**config.mk**
```make
export PLATFORM = asap7
export DESIGN_NAME = bcd_stopwatch
export DESIGN_NICKNAME = d
export VERILOG_FILES = /design/src/rtl/bcd_stopwatch.sv
export SDC_FILE = /design/constraint.sdc
export NUM_CORES = 1
export LEC_CHECK = 0
export BUFFER_PORTS_ARGS = -buffer_cell BUFx2_ASAP7_75t_R
export CAP_MARGIN = 20
export CORE_AREA = 1 1 12.5 11.5
export CORNER = TC
export CTS_CLUSTER_SIZE = 12
export DETAILED_ROUTE_END_ITERATION = 10
export DIE_AREA = 0 0 13.5 12.5
export HOLD_SLACK_MARGIN = 10.0
export PLACE_DENSITY_LB_ADDON = 0.05
export SETUP_SLACK_MARGIN = 40.0
export SLEW_MARGIN = 10
export SYNTH_ARGS = -nofsm -noshare
export SYNTH_HDL_FRONTEND = slang
export SYNTH_SLANG_ARGS = --single-unit
export TNS_END_PERCENT = 30
```
**constraint.sdc**
```tcl
# times in ps, capacitances in fF
create_clock -name clk -period 480 [get_ports clk]
set_input_delay 96 -clock clk [delete_from_list [all_inputs] [get_ports clk]]
set_output_delay 96 -clock clk [all_outputs]
set_load 1 [all_outputs]
```
**src/rtl/bcd_stopwatch.sv**
```systemverilog
// Four-digit BCD stopwatch (00.00 .. 59.99, wrapping) driven by active-low start/stop and clear keys.
// Optional lap-hold display mode is built when BCD_STOPWATCH_LAP_EN is defined.

module bcd_key_sync (
   input  logic clk,
   input  logic rst_n,
   input  logic key_n,
   output logic press
);

   logic sync1;
   logic sync2;
   logic prev;

   // NOTE: sequential state uses non-blocking assignments only; the flops reset to the released (high) level.
   always_ff @(posedge clk or negedge rst_n) begin
      if (!rst_n) begin
         sync1 <= 1'b1;
         sync2 <= 1'b1;
         prev  <= 1'b1;
      end else begin
         sync1 <= key_n;
         sync2 <= sync1;
         prev  <= sync2;
      end
   end

   assign press = prev & ~sync2;

endmodule

module bcd_stopwatch #(
   parameter int CLK_HZ  = 50000000,
   parameter int TICK_HZ = 100
) (
   input  logic        clk,
   input  logic        rst_n,
   input  logic        key_start_stop_n,
   input  logic        key_clear_n,
`ifdef BCD_STOPWATCH_LAP_EN
   input  logic        key_lap_n,
`endif
   output logic [15:0] data_out,
   output logic        running
);

   localparam int PRESCALE = CLK_HZ / TICK_HZ;
   localparam int PW       = (PRESCALE > 1) ? $clog2(PRESCALE) : 1;
   localparam logic [PW-1:0] PRE_MAX = PW'(PRESCALE - 1);

   typedef enum logic [1:0] {
      ST_IDLE,
      ST_RUN,
      ST_PAUSE
`ifdef BCD_STOPWATCH_LAP_EN
      , ST_LAP
`endif
   } state_t;

   typedef struct packed {
      logic [3:0] d3;
      logic [3:0] d2;
      logic [3:0] d1;
      logic [3:0] d0;
   } count_t;

   state_t        state_q;
   state_t        state_d;
   logic [PW-1:0] pre_q;
   count_t        cnt_q;
   count_t        cnt_d;
   logic          ss_press;
   logic          clr_press;
   logic          counting;
   logic          tick;
   logic          do_clear;
   logic          start_from_idle;

   bcd_key_sync u_sync_ss (
      .clk   (clk),
      .rst_n (rst_n),
      .key_n (key_start_stop_n),
      .press (ss_press)
   );

   bcd_key_sync u_sync_clr (
      .clk   (clk),
      .rst_n (rst_n),
      .key_n (key_clear_n),
      .press (clr_press)
   );

`ifdef BCD_STOPWATCH_LAP_EN
   logic lap_press;

   bcd_key_sync u_sync_lap (
      .clk   (clk),
      .rst_n (rst_n),
      .key_n (key_lap_n),
      .press (lap_press)
   );
`endif

   always_ff @(posedge clk or negedge rst_n) begin
      if (!rst_n) state_q <= ST_IDLE;
      else        state_q <= state_d;
   end

   // NOTE: every combinational output gets a default first so no path can infer a latch.
   always_comb begin
      state_d = state_q;
      case (state_q)
         ST_IDLE:  if (ss_press) state_d = ST_RUN;
         ST_RUN: begin
            if (ss_press) state_d = ST_PAUSE;
`ifdef BCD_STOPWATCH_LAP_EN
            else if (lap_press) state_d = ST_LAP;
`endif
         end
         // Clear outranks start/stop when both arrive together while paused.
         ST_PAUSE: begin
            if (clr_press)     state_d = ST_IDLE;
            else if (ss_press) state_d = ST_RUN;
         end
`ifdef BCD_STOPWATCH_LAP_EN
         ST_LAP: begin
            if (ss_press)       state_d = ST_PAUSE;
            else if (lap_press) state_d = ST_RUN;
         end
`endif
         default:  state_d = ST_IDLE;
      endcase
   end

   always_comb begin
      running = 1'b0;
      case (state_q)
         ST_RUN:  running = 1'b1;
`ifdef BCD_STOPWATCH_LAP_EN
         ST_LAP:  running = 1'b1;
`endif
         default: running = 1'b0;
      endcase
   end

   assign counting        = running;
   assign tick            = counting && (pre_q == PRE_MAX);
   assign do_clear        = (state_q == ST_PAUSE) && clr_press;
   assign start_from_idle = (state_q == ST_IDLE) && ss_press;

   // Prescaler holds its value while paused so a resume finishes the partial interval.
   always_ff @(posedge clk or negedge rst_n) begin
      if (!rst_n) begin
         pre_q <= '0;
      end else if (do_clear || start_from_idle) begin
         pre_q <= '0;
      end else if (counting) begin
         pre_q <= tick ? '0 : pre_q + PW'(1);
      end
   end

   always_comb begin
      cnt_d = cnt_q;
      if (do_clear) begin
         cnt_d = '0;
      end else if (tick) begin
         if (cnt_q.d0 != 4'd9) begin
            cnt_d.d0 = cnt_q.d0 + 4'd1;
         end else begin
            cnt_d.d0 = 4'd0;
            if (cnt_q.d1 != 4'd9) begin
               cnt_d.d1 = cnt_q.d1 + 4'd1;
            end else begin
               cnt_d.d1 = 4'd0;
               if (cnt_q.d2 != 4'd9) begin
                  cnt_d.d2 = cnt_q.d2 + 4'd1;
               end else begin
                  cnt_d.d2 = 4'd0;
                  cnt_d.d3 = (cnt_q.d3 == 4'd5) ? 4'd0 : cnt_q.d3 + 4'd1;
               end
            end
         end
      end
   end

   always_ff @(posedge clk or negedge rst_n) begin
      if (!rst_n) cnt_q <= '0;
      else        cnt_q <= cnt_d;
   end

`ifdef BCD_STOPWATCH_LAP_EN
   count_t lap_hold_q;

   // Captures the displayed count on the edge that enters the lap view.
   always_ff @(posedge clk or negedge rst_n) begin
      if (!rst_n) begin
         lap_hold_q <= '0;
      end else if ((state_q == ST_RUN) && (state_d == ST_LAP)) begin
         lap_hold_q <= cnt_q;
      end
   end

   assign data_out = (state_q == ST_LAP) ? lap_hold_q : cnt_q;
`else
   assign data_out = cnt_q;
`endif

endmodule

```
Yosys cells after proc, flatten, opt, wreduce, memory -nomap -nowiden. Cells that the tools add are included. W data, S select, Z words.

Register bits: 43. Bits of input ports: 4. Output and inout port bits: 17.

Add/subtract/negate cells: 5. Equal/unequal tests: 11. Multiplexer cells: 17. Bitwise logic cells: 4. Reduce and logical (&&, ||, !) cells: 10.

Operator list (count): $mux W19 (3); $mux W16 (2); $mux W4 (5); $add A19 B1 Y19 const B (1); $eq A19 B19 Y1 const B (1); $add A4 B1 Y4 const B (4); $mux W12 (1); $ne A4 B4 Y1 const B (3); $mux W8 (1); $ne A2 B2 Y1 const B (4); $mux W2 (3); $pmux W2 S3 (1); $eq A4 B3 Y1 const B (1); $reduce_and A4 Y1 (1); $reduce_bool A2 Y1 (2); $logic_and A1 B1 Y1 (3); $reduce_and A3 Y1 (1); $and A1 B1 Y1 (2); $eq A2 B1 Y1 const B (1); $eq A2 B2 Y1 const B (1); $logic_not A2 Y1 (1); $not A1 Y1 (2); $reduce_and A2 Y1 (1); $logic_or A1 B1 Y1 (1); $mux W1 (1).

Logic depth before layout (Yosys ltp). Gate-level depths: netlist of the first run.

Depth after elaboration: 7. Depth in mapped cells: 8. Gate-level depth less buffers: 6.

Modules after synthesis. A second synthesis of the first run with hierarchy kept.

Cell total of the unflattened synthesis: 235. Area, all modules: 34.088 um2.

By module, submodules not included: bcd_stopwatch (times used 1, cells each 221, area each 31.172 um2); bcd_key_sync (times used 2, cells each 7, area each 1.458 um2).

Worst setup path before layout of the first run. No wires, ideal clock.

Path type: flip-flop to flip-flop. Start: register pre_q[4]. End: register pre_q[17]. Data arrival time: 324.5 ps. Path slack: 136.6 ps. Cell stages (with the launch flop): 8. Cell sequence: DFFASRHQNx1 > OR5x1 > OR4x1 > OR4x1 > BUFx6f > OR3x1 > XOR2x2 > AND2x2.

Word-level cells in the longest chain between the ends: 5.

RTL lines: from (decl) (line 69) `logic [PW-1:0] pre_q;`; from (signal assigned) (line 158) `pre_q <= tick ? '0 : pre_q + PW'(1);`; branches (longest 2 deep; another with $add A19 B1 Y19); $mux W19 * (line 158); $mux W19 * (line 157) `end else if (counting) begin`; $mux W19 * (line 155) `end else if (do_clear || start_from_idle) begin`.

Mark *: on every way between the ends. The select of a mux whose other input is x is not followed. A chain may end at the register's enable or synchronous reset.

Worst setup path after layout of the first run.
Start: register pre_q[4]. End: register pre_q[15].

The elaborated chain is that of the path after synthesis.

==> impl_summary.txt, run 1 <==
----------------------------------------------------
[Routing]
  M2 layer wirelength in the final routing ... 338 µm
  Violation count after the first detailed-routing iteration ... 89
  Post-route DRC violation count ... 0
  Number of antenna-violating nets in the routed design ... 0
  Detail Route M4 WL ... 35 µm
  Wire length reported by the detailed router ... 706 µm
  Via count ... 2,389
  Routed length on M3 ... 313 µm
  Vias/cell ... 6.16
  Number of detailed-route iterations in the first pass ... 2
  Routed wire length per instance ... 1.82 µm

[Synth]
  Count of cell types in the netlist ... 25
  Share of the synthesized area in the top cell type ... 47.2%
  Number of flip-flops and latches in the synthesized netlist ... 43
  Cell count after synthesis ... 245
  Netlist area before placement ... 34.6 µm²
  Seq/Total Area, Yosys ... 47.2%
  Largest area contributor in the synthesized netlist ... DFFASRHQNx1_ASAP7_75t_R
  Average footprint of a synthesized cell ... 0.141 µm²
  Ranking of synthesized cells by area ... DFFASRHQNx1_ASAP7_75t_R (47%), AND2x2_ASAP7_75t_R (5.3%), INVx1_ASAP7_75t_R (4.8%), OR3x1_ASAP7_75t_R (4.0%), AND3x1_ASAP7_75t_R (3.5%)
  Number of warnings issued by yosys ... 1

[Global routing]
  Wire length of the first global-routing pass ... 1120 µm
  Maximum number of pins on one net before global-route repair ... 36
  Total grt overflow ... 0
  Number of global-route vias before repair ... 2,191
  Combined global-route utilization of all metal layers ... 5.47%

[Worst hold path]
  Worst Hold End ... u_sync_ss.sync1
  Min-delay src ... key_start_stop_n
  Min-delay worst type ... in -> reg
  Worst hold path stage count ... 1

[Clocking]
  Count of hold buffers inserted by post-cts repair ... 0
  Clock network latency to the later pin of the worst-skew pair ... 59 ps
  Number of buffers added by the clock tree synthesis step ... 5
  Number of buffers inserted by post-CTS setup repair ... 0
  Number of gates resized after CTS ... 0
  TritonCTS clock tree ... built
  H-Tree Level Count ... 2
  CTS clk-pin slew, worst paths ... 26 ps
  Clock Path Buffers ... 2
  Clock Sinks ... 43
  Clock tree root buffer cell ... BUFx4_ASAP7_75t_R

[Die]
  I/O pin count ... 21
  Row count ... 38
  Chip width ... 13.5 µm
  Placeable Area ... 117 µm²
  Die span in y ... 12.5 µm
  DIE AREA ... 169 µm²
  Initial Util ... 29.4%

[STA]
  Rel. slew slack ... 42.0%
  Max-slew violation count ... 0
  Final cycle utilization of the critical path ... 79.2%
  Max frequency ... 2630 MHz
  Final worst path period need ... 380 ps
  Post-route clock skew ... 4.01 ps
  Least-Margin Pin Slew ... 186 ps
  Final worst-path setup slack ... 99.7 ps
  Setup-violating endpoint count in the final report ... 0
  Post-Route Setup TNS ... 0 ps
  Worst slack on hold paths ... 34.4 ps
  Count of endpoints failing hold in the final timing report ... 0
  Setup repair after global routing missed its margin ... no

[Finish]
  Diodes inserted ... 0
  Fraction of layout cells with a size suffix above 1 ... 24.7%
  Number of nets in the final layout ... 315
  Area Growth Syn to Fin ... 17.9%

[Placement]
  Number of buffer cells added on primary ports ... 20
  Post-placement setup slack ... 107 ps
  HPWL after DPL ... 504 µm
  GPL Wtd Cong ... 0.512

[Power]
  Combinational Power Share ... 22.3%
  Internal portion of total power ... 126 µW
  Clock share of power ... 36.0%
  Maximum vdd drop ... 1.38 mV
  Static leakage ... 29.3 nW
  Power share of the sequential group ... 41.7%
  Power per standard cell area ... 4810 mW/mm²
  Switching Fraction ... 35.5%
  Switching power ... 69.7 µW

[Worst setup path]
  Crit start category ... flip-flop
  Worst Path Arrival ... 422 ps
  Depth of the most critical reg-to-reg path ... 6
  Startpoint of the most critical setup path ... pre_q[4]
  Crit. End Element ... flip-flop
  Setup slack on the worst flop-to-flop path ... 100 ps
  Critical-path maximum fanout ... 11
  Required time at the worst-slack endpoint ... 522 ps
  Crit Reg-Reg Endpoint ... pre_q[15]
  Reg2Reg Launch Point ... pre_q[4]
  Type of the worst setup path ... reg -> reg

[Run status]
  Run status ... finished, final reports clean

[Run]
  Max-cap violation count ... 0

----------------------------------------------------
[layout by cell type, fill, tap and decap left out, types with 2 or more instances in the layout]
cell	count
DFFASRHQNx1_ASAP7_75t_R	43
TIEHIx1_ASAP7_75t_R	43
INVx1_ASAP7_75t_R	38
AND2x2_ASAP7_75t_R	21
BUFx2_ASAP7_75t_R	20
OR3x1_ASAP7_75t_R	16
AND3x1_ASAP7_75t_R	14
NAND2x1_ASAP7_75t_R	13
AO21x1_ASAP7_75t_R	13
AND4x1_ASAP7_75t_R	12
NOR2x1_ASAP7_75t_R	11
OR4x1_ASAP7_75t_R	9
XNOR2x2_ASAP7_75t_R	7
OA21x2_ASAP7_75t_R	6
AOI21x1_ASAP7_75t_R	6
OR2x2_ASAP7_75t_R	5
OAI21x1_ASAP7_75t_R	5
BUFx4_ASAP7_75t_R	5
AND5x1_ASAP7_75t_R	4
OA211x2_ASAP7_75t_R	4
XOR2x2_ASAP7_75t_R	4
OR5x1_ASAP7_75t_R	3
XNOR2x1_ASAP7_75t_R	3
AO32x1_ASAP7_75t_R	2
BUFx8_ASAP7_75t_R	2
[area by class of cell]
class                   count  area [µm²]
clock inverters             1      0.0875
repair buffers             21        1.55
tie cells                  43        1.88
clock buffers               7       0.860
multi-input cells         159        16.2
inverters                  38        1.66
well taps                  76        2.22
fillers                   631        76.7
flip-flops and latches     43        16.3
[metrics by stage]
| step | area (µm²) | power, mW | instances | util, % |
|---|---|---|---|---|
| floorplan | 36.4 | 0.119 | 287 | - |
| global placement | 39.8 | 0.128 | 380 | 33.9 |
| detailed placement | 39.8 | 0.128 | 380 | 33.9 |
| CTS | 40.8 | 0.199 | 388 | 34.7 |
| global route | 40.8 | 0.206 | 388 | 34.7 |
| finish | 40.8 | 0.196 | 388 | 34.7 |
[per-layer routing]
| metal | track usage [%] | share of wire [%] | up-vias |
|---|---|---|---|
| M1 | - | - | 916 |
| M2 | 13.3 | 48 | 1386 |
| M3 | 9.74 | 44 | 71 |
| M4 | 1.86 | 5.0 | 16 |
| M5 | 2.06 | 2.8 | 0 |
| M6 | 0 | 0 | 0 |
| M7 | 0 | 0 | - |
[synthesized netlist by cell type, drive strengths merged]
cell       count
AND3          14
AND2          21
OR2            5
TIEHI          1
AOI21          6
OR5            3
AND4          12
NOR2          11
XNOR2         10
INV           38
OA211          4
XOR2           4
AO21          13
BUF            4
OA21           6
OA31           1
AND5           4
AO32           2
NAND2         13
OR3           16
OR4            9
DFFASRHQN     43
OAI21          5
[state kept, by name, summed over array words and instances, names as in the netlist]
signal / flops
u_sync_ss.prev: 1
data_out: 16
u_sync_clr.sync1: 1
state_q: 2
u_sync_ss.sync1: 1
u_sync_clr.prev: 1
pre_q: 19
u_sync_ss.sync2: 1
u_sync_clr.sync2: 1
[worst max path at each step]
stage / to / slack, ps
global route: pre_q[15] / 90
finish: pre_q[15] / 100
detailed placement: pre_q[15] / 107
global placement: pre_q[15] / 110
floorplan: pre_q[17] / 137
CTS: pre_q[15] / 101
[worst max-delay path: stages (launching register included)]
cell	delay (ps)
DFFASRHQNx1_ASAP7_75t_R	74
OR5x1_ASAP7_75t_R	66
OR4x1_ASAP7_75t_R	50
OR4x1_ASAP7_75t_R	69
OR4x1_ASAP7_75t_R	48
XOR2x2_ASAP7_75t_R	34
AND2x2_ASAP7_75t_R	19
[power groups by stage]
stage	registers (mW)	logic, mW	clock network (mW)
after floorplan	0.0829	0.0358	0
after global placement	0.0840	0.0443	0
after detailed placement	0.0840	0.0440	0
after CTS	0.0818	0.0442	0.0733
after global routing	0.0823	0.0467	0.0774
final	0.0818	0.0437	0.0707
[logic make-up (layout without fill, tap and decap cells)]
kind of cell / count (synthesis) / count (layout) / share of synthesized area, %
buffers and inverters: 42 / 67 / 5.86
AO/OA/AOI/OAI: 37 / 37 / 11.4
XOR/XNOR: 14 / 14 / 6.62
flip-flops: 43 / 43 / 47.2
AND/OR/NAND/NOR: 108 / 108 / 28.8
other: 1 / 43 / 0.127
Note: power is estimated with default switching activity, not from simulation.
==> inputs of run 2 (changes only) <==
==> constraint.sdc (replaced) <==
# times in ps, capacitances in fF
create_clock -name clk -period 330 [get_ports clk]
set_input_delay 66 -clock clk [delete_from_list [all_inputs] [get_ports clk]]
set_output_delay 66 -clock clk [all_outputs]
set_load 1 [all_outputs]
==> run 2 against run 1 <==
- global-route usage increased by 0.074 points
- wire length increased by 2.3%
- critical path depth did not move
- combinational power increased by 120%
- final cell count up 10%
- total power rose by 68%
- sequential cell count is the same
- critical path type unchanged
- critical endpoint unchanged
==> impl_summary.txt, run 2 (synthesis gave the netlist of run 1 again) <==
----------------------------------------------------
[Run status]
  Run status ... finished, final reports clean (unchanged)

[Finish]
  Diodes inserted ... 0 (unchanged)
  Final Core Density ... 38.8% (was 34.7%)
  Most used cells in the layout excluding fill and tap cells ... DFFASRHQNx1_ASAP7_75t_R (43), TIEHIx1_ASAP7_75t_R (43), INVx1_ASAP7_75t_R (35) (was DFFASRHQNx1_ASAP7_75t_R (43), TIEHIx1_ASAP7_75t_R (43), INVx1_ASAP7_75t_R (38))
  Fraction of layout cells with a size suffix above 1 ... 37.3% (was 24.7%)
  Area Growth Syn to Fin ... 32.0% (was 17.9%)
  Filler-free cell count of the finished design ... 427 (was 388)
  Number of filler instances in the final layout ... 588 (was 631)
  Reg with most FFs ... pre_q (unchanged)
  Number of nets in the final layout ... 354 (was 315)
  Number of flip-flops in the largest register ... 19 (unchanged)

[Worst setup path]
  Required time at the worst-slack endpoint ... 372 ps (was 522 ps)
  Startpoint of the most critical setup path ... pre_q[2] (was pre_q[4])
  Critical-path maximum fanout ... 7 (was 11)
  Type of the worst setup path ... reg -> reg (unchanged)
  Crit. End Element ... flip-flop (unchanged)
  Setup crit end ... pre_q[15] (unchanged)
  Setup slack on the worst flop-to-flop path ... 0.1 ps (was 100 ps)
  Chain of cells forming the critical path ... OR5x1, OR4x1, OR4x2, OR4x1, XOR2x2, AND2x2 (was OR5x1, OR4x1, OR4x1, OR4x1, XOR2x2, AND2x2)
  Reg2Reg Launch Point ... pre_q[2] (was pre_q[4])
  Slowest Stage Delay on Critical Path ... 65 ps (was 74 ps)
  CP dominant cell by count ... OR4x1_ASAP7_75t_R (unchanged)
  Cell with the largest stage delay on the worst path ... DFFASRHQNx1_ASAP7_75t_R (unchanged)
  Crit Reg-Reg Endpoint ... pre_q[15] (unchanged)
  Worst Path Arrival ... 372 ps (was 422 ps)
  Crit start category ... flip-flop (unchanged)
  Depth of the most critical reg-to-reg path ... 6 (unchanged)

[Power]
  Power share of the sequential group ... 34.6% (was 41.7%)
  Combinational Power Share ... 29.7% (was 22.3%)
  Switching Fraction ... 32.5% (was 35.5%)
  Switching power ... 107 µW (was 69.7 µW)
  Clock share of power ... 35.7% (was 36.0%)
  Maximum vdd drop ... 1.97 mV (was 1.38 mV)
  Power per standard cell area ... 7200 mW/mm² (was 4810 mW/mm²)
  Internal portion of total power ... 222 µW (was 126 µW)
  Static leakage ... 38.7 nW (was 29.3 nW)

[Clocking]
  TritonCTS clock tree ... built (unchanged)
  CTS clk-pin slew, worst paths ... 26 ps (about the same)
  Clock tree root buffer cell ... BUFx4_ASAP7_75t_R (unchanged)
  Number of buffers added by the clock tree synthesis step ... 5 (unchanged)
  Clock Path Buffers ... 2 (unchanged)
  H-Tree Level Count ... 2 (unchanged)
  Clock network latency to the later pin of the worst-skew pair ... 59 ps (about the same)
  Clock Sinks ... 43 (unchanged)

[Global routing]
  Total grt overflow ... 0 (unchanged)
  Wire length of the first global-routing pass ... 1150 µm (was 1120 µm)
  Combined global-route utilization of all metal layers ... 5.54% (was 5.47%)
  Maximum number of pins on one net before global-route repair ... 31 (was 36)
  Number of global-route vias before repair ... 2,330 (was 2,191)

[Die]
  I/O pin count ... 21 (unchanged)
  Chip width ... 13.5 µm (unchanged)
  Die span in y ... 12.5 µm (unchanged)
  Row count ... 38 (unchanged)
  Initial Util ... 29.4% (unchanged)
  DIE AREA ... 169 µm² (unchanged)
  Placeable Area ... 117 µm² (unchanged)

[Placement]
  HPWL after DPL ... 533 µm (was 504 µm)
  GPL Wtd Cong ... 0.533 (was 0.512)
  Number of buffer cells added on primary ports ... 20 (unchanged)
  Number of instances in the placed design ... 406 (was 380)

[Routing]
  Number of antenna-violating nets in the routed design ... 0 (unchanged)
  Post-route DRC violation count ... 0 (unchanged)
  Wire length reported by the detailed router ... 722 µm (was 706 µm)
  Routed length on M3 ... 320 µm (was 313 µm)
  M2 layer wirelength in the final routing ... 344 µm (was 338 µm)
  Violation count after the first detailed-routing iteration ... 49 (was 89)
  Routed wire length per instance ... 1.69 µm (was 1.82 µm)
  Via count ... 2,576 (was 2,389)
  Number of detailed-route iterations in the first pass ... 2 (unchanged)
  Detail Route M4 WL ... 35 µm (unchanged)
  Vias/cell ... 6.03 (was 6.16)

[STA]
  Least-Margin Pin Slew ... 148 ps (was 186 ps)
  Setup-violating endpoint count in the final report ... 0 (unchanged)
  Final worst path period need ... 330 ps (was 380 ps)
  Rel. slew slack ... 53.7% (was 42.0%)
  Max-slew violation count ... 0 (unchanged)
  Final cycle utilization of the critical path ... 100% (was 79.2%)
  Post-route clock skew ... 3.77 ps (was 4.01 ps)
  Setup repair after global routing missed its margin ... yes (was no)
  Max frequency ... 3030 MHz (was 2630 MHz)
  Count of endpoints failing hold in the final timing report ... 0 (unchanged)

[Worst hold path]
  Min-delay worst type ... in -> reg (unchanged)
  Min-delay src ... key_clear_n (was key_start_stop_n)

[Run]
  Max-cap violation count ... 0 (unchanged)

----------------------------------------------------
==> run 2: metal layers <==
metal  vias up  global-route usage, %  share of wire [%]
M7           -                      0                  0
M6           0                      0                  0
M5           0                   1.93                3.2
M4          21                   1.70                4.8
M3          90                   9.72                 44
M2        1471                   14.0                 48
M1         994                      -                  -
==> run 2: timing repair <==
item                                   in CTS  in global routing
gates cloned                                0                  0
setup buffers                               8                  3
pin swaps                                   2                 33
hold buffers                                2                  0
setup endpoints to repair                  23                 27
endpoints found under the hold margin       2                  0
gates resized for setup                     4                 20
==> run 2: power groups by stage <==
stage	registers [mW]	logic, mW	clock network (mW)
2_1_floorplan	0.121	0.0521	0
3_3_place_gp	0.118	0.0858	0
3_5_place_dp	0.118	0.0854	0
4_1_cts	0.113	0.0937	0.121
5_1_grt	0.114	0.103	0.126
6_report	0.114	0.0975	0.117
==> run 2: how the worst min path moves through the flow <==
stage,to,slack (ps),depth (start not counted)
2_1_floorplan,u_sync_clr.prev,39,0
3_3_place_gp,u_sync_clr.sync2,47,1
3_5_place_dp,u_sync_ss.sync2,47,1
4_1_cts,u_sync_ss.sync1,20,2
5_1_grt,u_sync_clr.sync1,16,2
6_report,u_sync_clr.sync1,21,2
==> run 2: worst max-delay path: cells and delay by family (launching register included) <==
kind	cells	cell delay [ps]
XOR/XNOR	1	34
AND/OR/NAND/NOR	5	214
flip-flops	1	65
==> run 2: cell type report <==
cell class | count | area, µm² | share of cell area (%)
multi-input cells | 159 | 17.1 | 37.5
flip-flops and latches | 43 | 16.3 | 35.7
repair buffers | 60 | 5.29 | 11.6
well taps | 76 | 2.22 | 4.86
tie cells | 43 | 1.88 | 4.12
inverters | 38 | 1.71 | 3.74
clock buffers | 8 | 1.12 | 2.46
==> run 2: stage by stage <==
step	power, mW	setup TNS [ps]	instance area (µm²)	worst slack [ps]	hold WS (ps)
4_1_cts	0.328	0	44.1	0.381	19.5
3_5_place_dp	0.203	0	42.1	1.75	47.2
2_1_floorplan	0.173	-15.7	36.4	-11.4	39.3
6_report	0.329	0	45.6	0.113	20.8
3_3_place_gp	0.204	0	42.1	0.932	47.4
5_1_grt	0.343	-15.8	45.6	-6.51	16.0
==> inputs of run 3 (changes only) <==
--- a/config.mk
+++ b/config.mk
@@ -12,9 +12,9 @@
 export CTS_CLUSTER_SIZE = 12
 export DETAILED_ROUTE_END_ITERATION = 10
 export DIE_AREA = 0 0 13.5 12.5
-export HOLD_SLACK_MARGIN = 10.0
+export HOLD_SLACK_MARGIN = 3.0
 export PLACE_DENSITY_LB_ADDON = 0.05
-export SETUP_SLACK_MARGIN = 40.0
+export SETUP_SLACK_MARGIN = 2.0
 export SLEW_MARGIN = 10
 export SYNTH_ARGS = -nofsm -noshare
 export SYNTH_HDL_FRONTEND = slang
==> run 3 against run 2 <==
- largest power group is now sequential cells
- critical path depth rose by 1
- combinational power fell by 7.6%
- sequential share of layout area rose by 1.9 points
- highest routed layer unchanged
- cell area fell by 5.0%
==> impl_summary.txt, run 3 (synthesis gave the netlist of run 1 again) <==
----------------------------------------------------
[Run status]
  Run status ... finished, final reports clean (unchanged)

[Die]
  I/O pin count ... 21 (unchanged)
  Initial Util ... 29.4% (unchanged)
  Placeable Area ... 117 µm² (unchanged)
  DIE AREA ... 169 µm² (unchanged)
  Row count ... 38 (unchanged)
  Chip width ... 13.5 µm (unchanged)
  Die span in y ... 12.5 µm (unchanged)

[Clocking]
  CTS clk-pin slew, worst paths ... 25 ps (was 26 ps)
  H-Tree Level Count ... 2 (unchanged)
  Clock tree root buffer cell ... BUFx4_ASAP7_75t_R (unchanged)
  Clock Path Buffers ... 2 (unchanged)
  Number of buffers added by the clock tree synthesis step ... 5 (unchanged)
  TritonCTS clock tree ... built (unchanged)
  Clock Sinks ... 43 (unchanged)
  Clock network latency to the later pin of the worst-skew pair ... 59 ps (about the same)

[Power]
  Maximum vdd drop ... 2.20 mV (was 1.97 mV)
  Static leakage ... 34.6 nW (was 38.7 nW)
  Total Power Consumption ... 289 µW (was 329 µW)
  Power per standard cell area ... 6650 mW/mm² (was 7200 mW/mm²)

[Worst setup path]
  Depth of the most critical reg-to-reg path ... 7 (was 6)
  CP dominant cell by count ... OR4x1_ASAP7_75t_R (unchanged)
  Chain of cells forming the critical path ... OR5x1, OR4x1, OR4x1, BUFx3, OR3x1, XNOR2x1, AND2x2 (was OR5x1, OR4x1, OR4x2, OR4x1, XOR2x2, AND2x2)
  Required time at the worst-slack endpoint ... 373 ps (was 372 ps)
  Crit. End Element ... flip-flop (unchanged)
  Reg2Reg Launch Point ... pre_q[2] (unchanged)
  Type of the worst setup path ... reg -> reg (unchanged)
  Cell with the largest stage delay on the worst path ... DFFASRHQNx1_ASAP7_75t_R (unchanged)
  Slowest Stage Delay on Critical Path ... 64 ps (was 65 ps)
  Setup slack on the worst flop-to-flop path ... 5 ps (was 0.1 ps)
  Crit Reg-Reg Endpoint ... pre_q[12] (was pre_q[15])
  Worst Path Arrival ... 368 ps (was 372 ps)
  Crit start category ... flip-flop (unchanged)
  Critical-path maximum fanout ... 5 (was 7)

[Global routing]
  GR Layer Usage M2 ... 14.1% (was 14.0%)
  Maximum number of pins on one net before global-route repair ... 24 (was 31)
  Most used routing layer in global routing ... M2 (unchanged)
  Total grt overflow ... 0 (unchanged)
  Combined global-route utilization of all metal layers ... 5.66% (was 5.54%)
  GR Layer Usage M3 ... 9.96% (was 9.72%)
  Wire length of the first global-routing pass ... 1170 µm (was 1150 µm)
  Number of global-route vias before repair ... 2,374 (was 2,330)
  GR M4 Demand/Resource ... 2.29% (was 1.70%)

[Routing]
  Routed wire length per instance ... 1.71 µm (was 1.69 µm)
  Post-route DRC violation count ... 0 (unchanged)
  Number of detailed-route iterations in the first pass ... 2 (unchanged)
  Number of antenna-violating nets in the routed design ... 0 (unchanged)
  Vias/cell ... 5.97 (was 6.03)
  Violation count after the first detailed-routing iteration ... 49 (unchanged)
  Wire length reported by the detailed router ... 717 µm (was 722 µm)
  Via count ... 2,506 (was 2,576)

[Finish]
  Area Growth Syn to Fin ... 25.4% (was 32.0%)
  Final Core Density ... 36.9% (was 38.8%)
  Diodes inserted ... 0 (unchanged)
  Most used cells in the layout excluding fill and tap cells ... DFFASRHQNx1_ASAP7_75t_R (43), TIEHIx1_ASAP7_75t_R (43), INVx1_ASAP7_75t_R (37) (was DFFASRHQNx1_ASAP7_75t_R (43), TIEHIx1_ASAP7_75t_R (43), INVx1_ASAP7_75t_R (35))
  Number of nets in the final layout ... 347 (was 354)
  Final standard cell area without fillers ... 43.4 µm² (was 45.6 µm²)
  Reg with most FFs ... pre_q (unchanged)
  Number of flip-flops in the largest register ... 19 (unchanged)
  Fraction of layout cells with a size suffix above 1 ... 32.6% (was 37.3%)

[STA]
  Least-Margin Pin Slew ... 106 ps (was 148 ps)
  Setup-violating endpoint count in the final report ... 0 (unchanged)
  Max-slew violation count ... 0 (unchanged)
  Final worst-path setup slack ... 4.72 ps (was 0.113 ps)
  Max frequency ... 3070 MHz (was 3030 MHz)
  Rel. slew slack ... 67.0% (was 53.7%)
  Post-route clock skew ... 3.77 ps (about the same)
  Final worst path period need ... 325 ps (was 330 ps)
  Final cycle utilization of the critical path ... 98.6% (was 100%)
  Count of endpoints failing hold in the final timing report ... 0 (unchanged)
  Setup repair after global routing missed its margin ... yes (unchanged)

[Placement]
  Post-placement setup slack ... -2.14 ps (was 1.75 ps)
  GPL Wtd Cong ... 0.527 (was 0.533)
  Number of buffer cells added on primary ports ... 20 (unchanged)
  HPWL after DPL ... 547 µm (was 533 µm)
  Standard cell area after detailed placement ... 42.0 µm² (was 42.1 µm²)

[Run]
  Max-cap violation count ... 0 (unchanged)

[Worst hold path]
  Min-delay worst type ... in -> async (was in -> reg)

----------------------------------------------------
==> run 3: cell types whose count changed in the layout (fill, tap and decap cells not counted), moves of 3 or more <==
cell and change:
AND4x1_ASAP7_75t_R +3, AND5x2_ASAP7_75t_R -3, AND4x2_ASAP7_75t_R -3, BUFx10_ASAP7_75t_R -3, BUFx6f_ASAP7_75t_R -6, AND5x1_ASAP7_75t_R +3
==> run 3: worst max-delay path by stage <==
stage	slack (ps)	to	from	depth (start not counted)
floorplan	-12	pre_q[17]	pre_q[1]	7
finish	5	pre_q[12]	pre_q[2]	7
global route	-6	pre_q[18]	pre_q[2]	7
global placement	-0.1	pre_q[12]	pre_q[1]	7
detailed placement	-2	pre_q[12]	pre_q[1]	7
CTS	-2	pre_q[14]	pre_q[2]	7
==> run 3: timing repair <==
action / CTS / global route
gates resized for setup: 0 / 3
hold endpoints to repair: 2 / 0
setup buffers: 3 / 2
endpoints found under the setup margin: 5 / 8
hold buffers: 2 / 0
pin swaps: 4 / 2
==> run 3: area by class of cell <==
cell class	count	area [µm²]
fill	624	74.1
timing repair buffer	53	4.32
tie	43	1.88
tap	76	2.22
clock inverter	3	0.233
sequential	43	16.3
multi-input combinational	159	16.2
inverter	38	1.68
clock buffer	5	0.510
==> run 3: report_power, final <==
group	total [mW]	internal, mW	switching (mW)
sequential	0.113	0.108	0.00566
clock	0.0853	0.0315	0.0538
combinational	0.0901	0.0435	0.0466
total	0.289	0.182	0.106
==> run 3: layer usage <==
metal,vias to the layer above,wire length (µm)
M6,0,0
M1,980,-
M4,16,40
M5,0,18
M2,1425,349
M7,-,0
M3,85,309
==> run 3: through the flow <==
step | hold WS (ps) | setup TNS, ps | std cells
after detailed placement | 48.1 | -5.89 | 405
after global routing | 15.1 | -19.2 | 420
final | 18.8 | 0 | 420
after global placement | 47.9 | -0.134 | 405
after CTS | 18.4 | -5.87 | 418
after floorplan | 39.3 | -16.6 | 287
==> run 3: worst max-delay path, delay by kind of cell (launching register included) <==
family	cells	cell delay, ps
flip-flops	1	64
buffers and inverters	1	30
AND/OR/NAND/NOR	5	202
XOR/XNOR	1	13
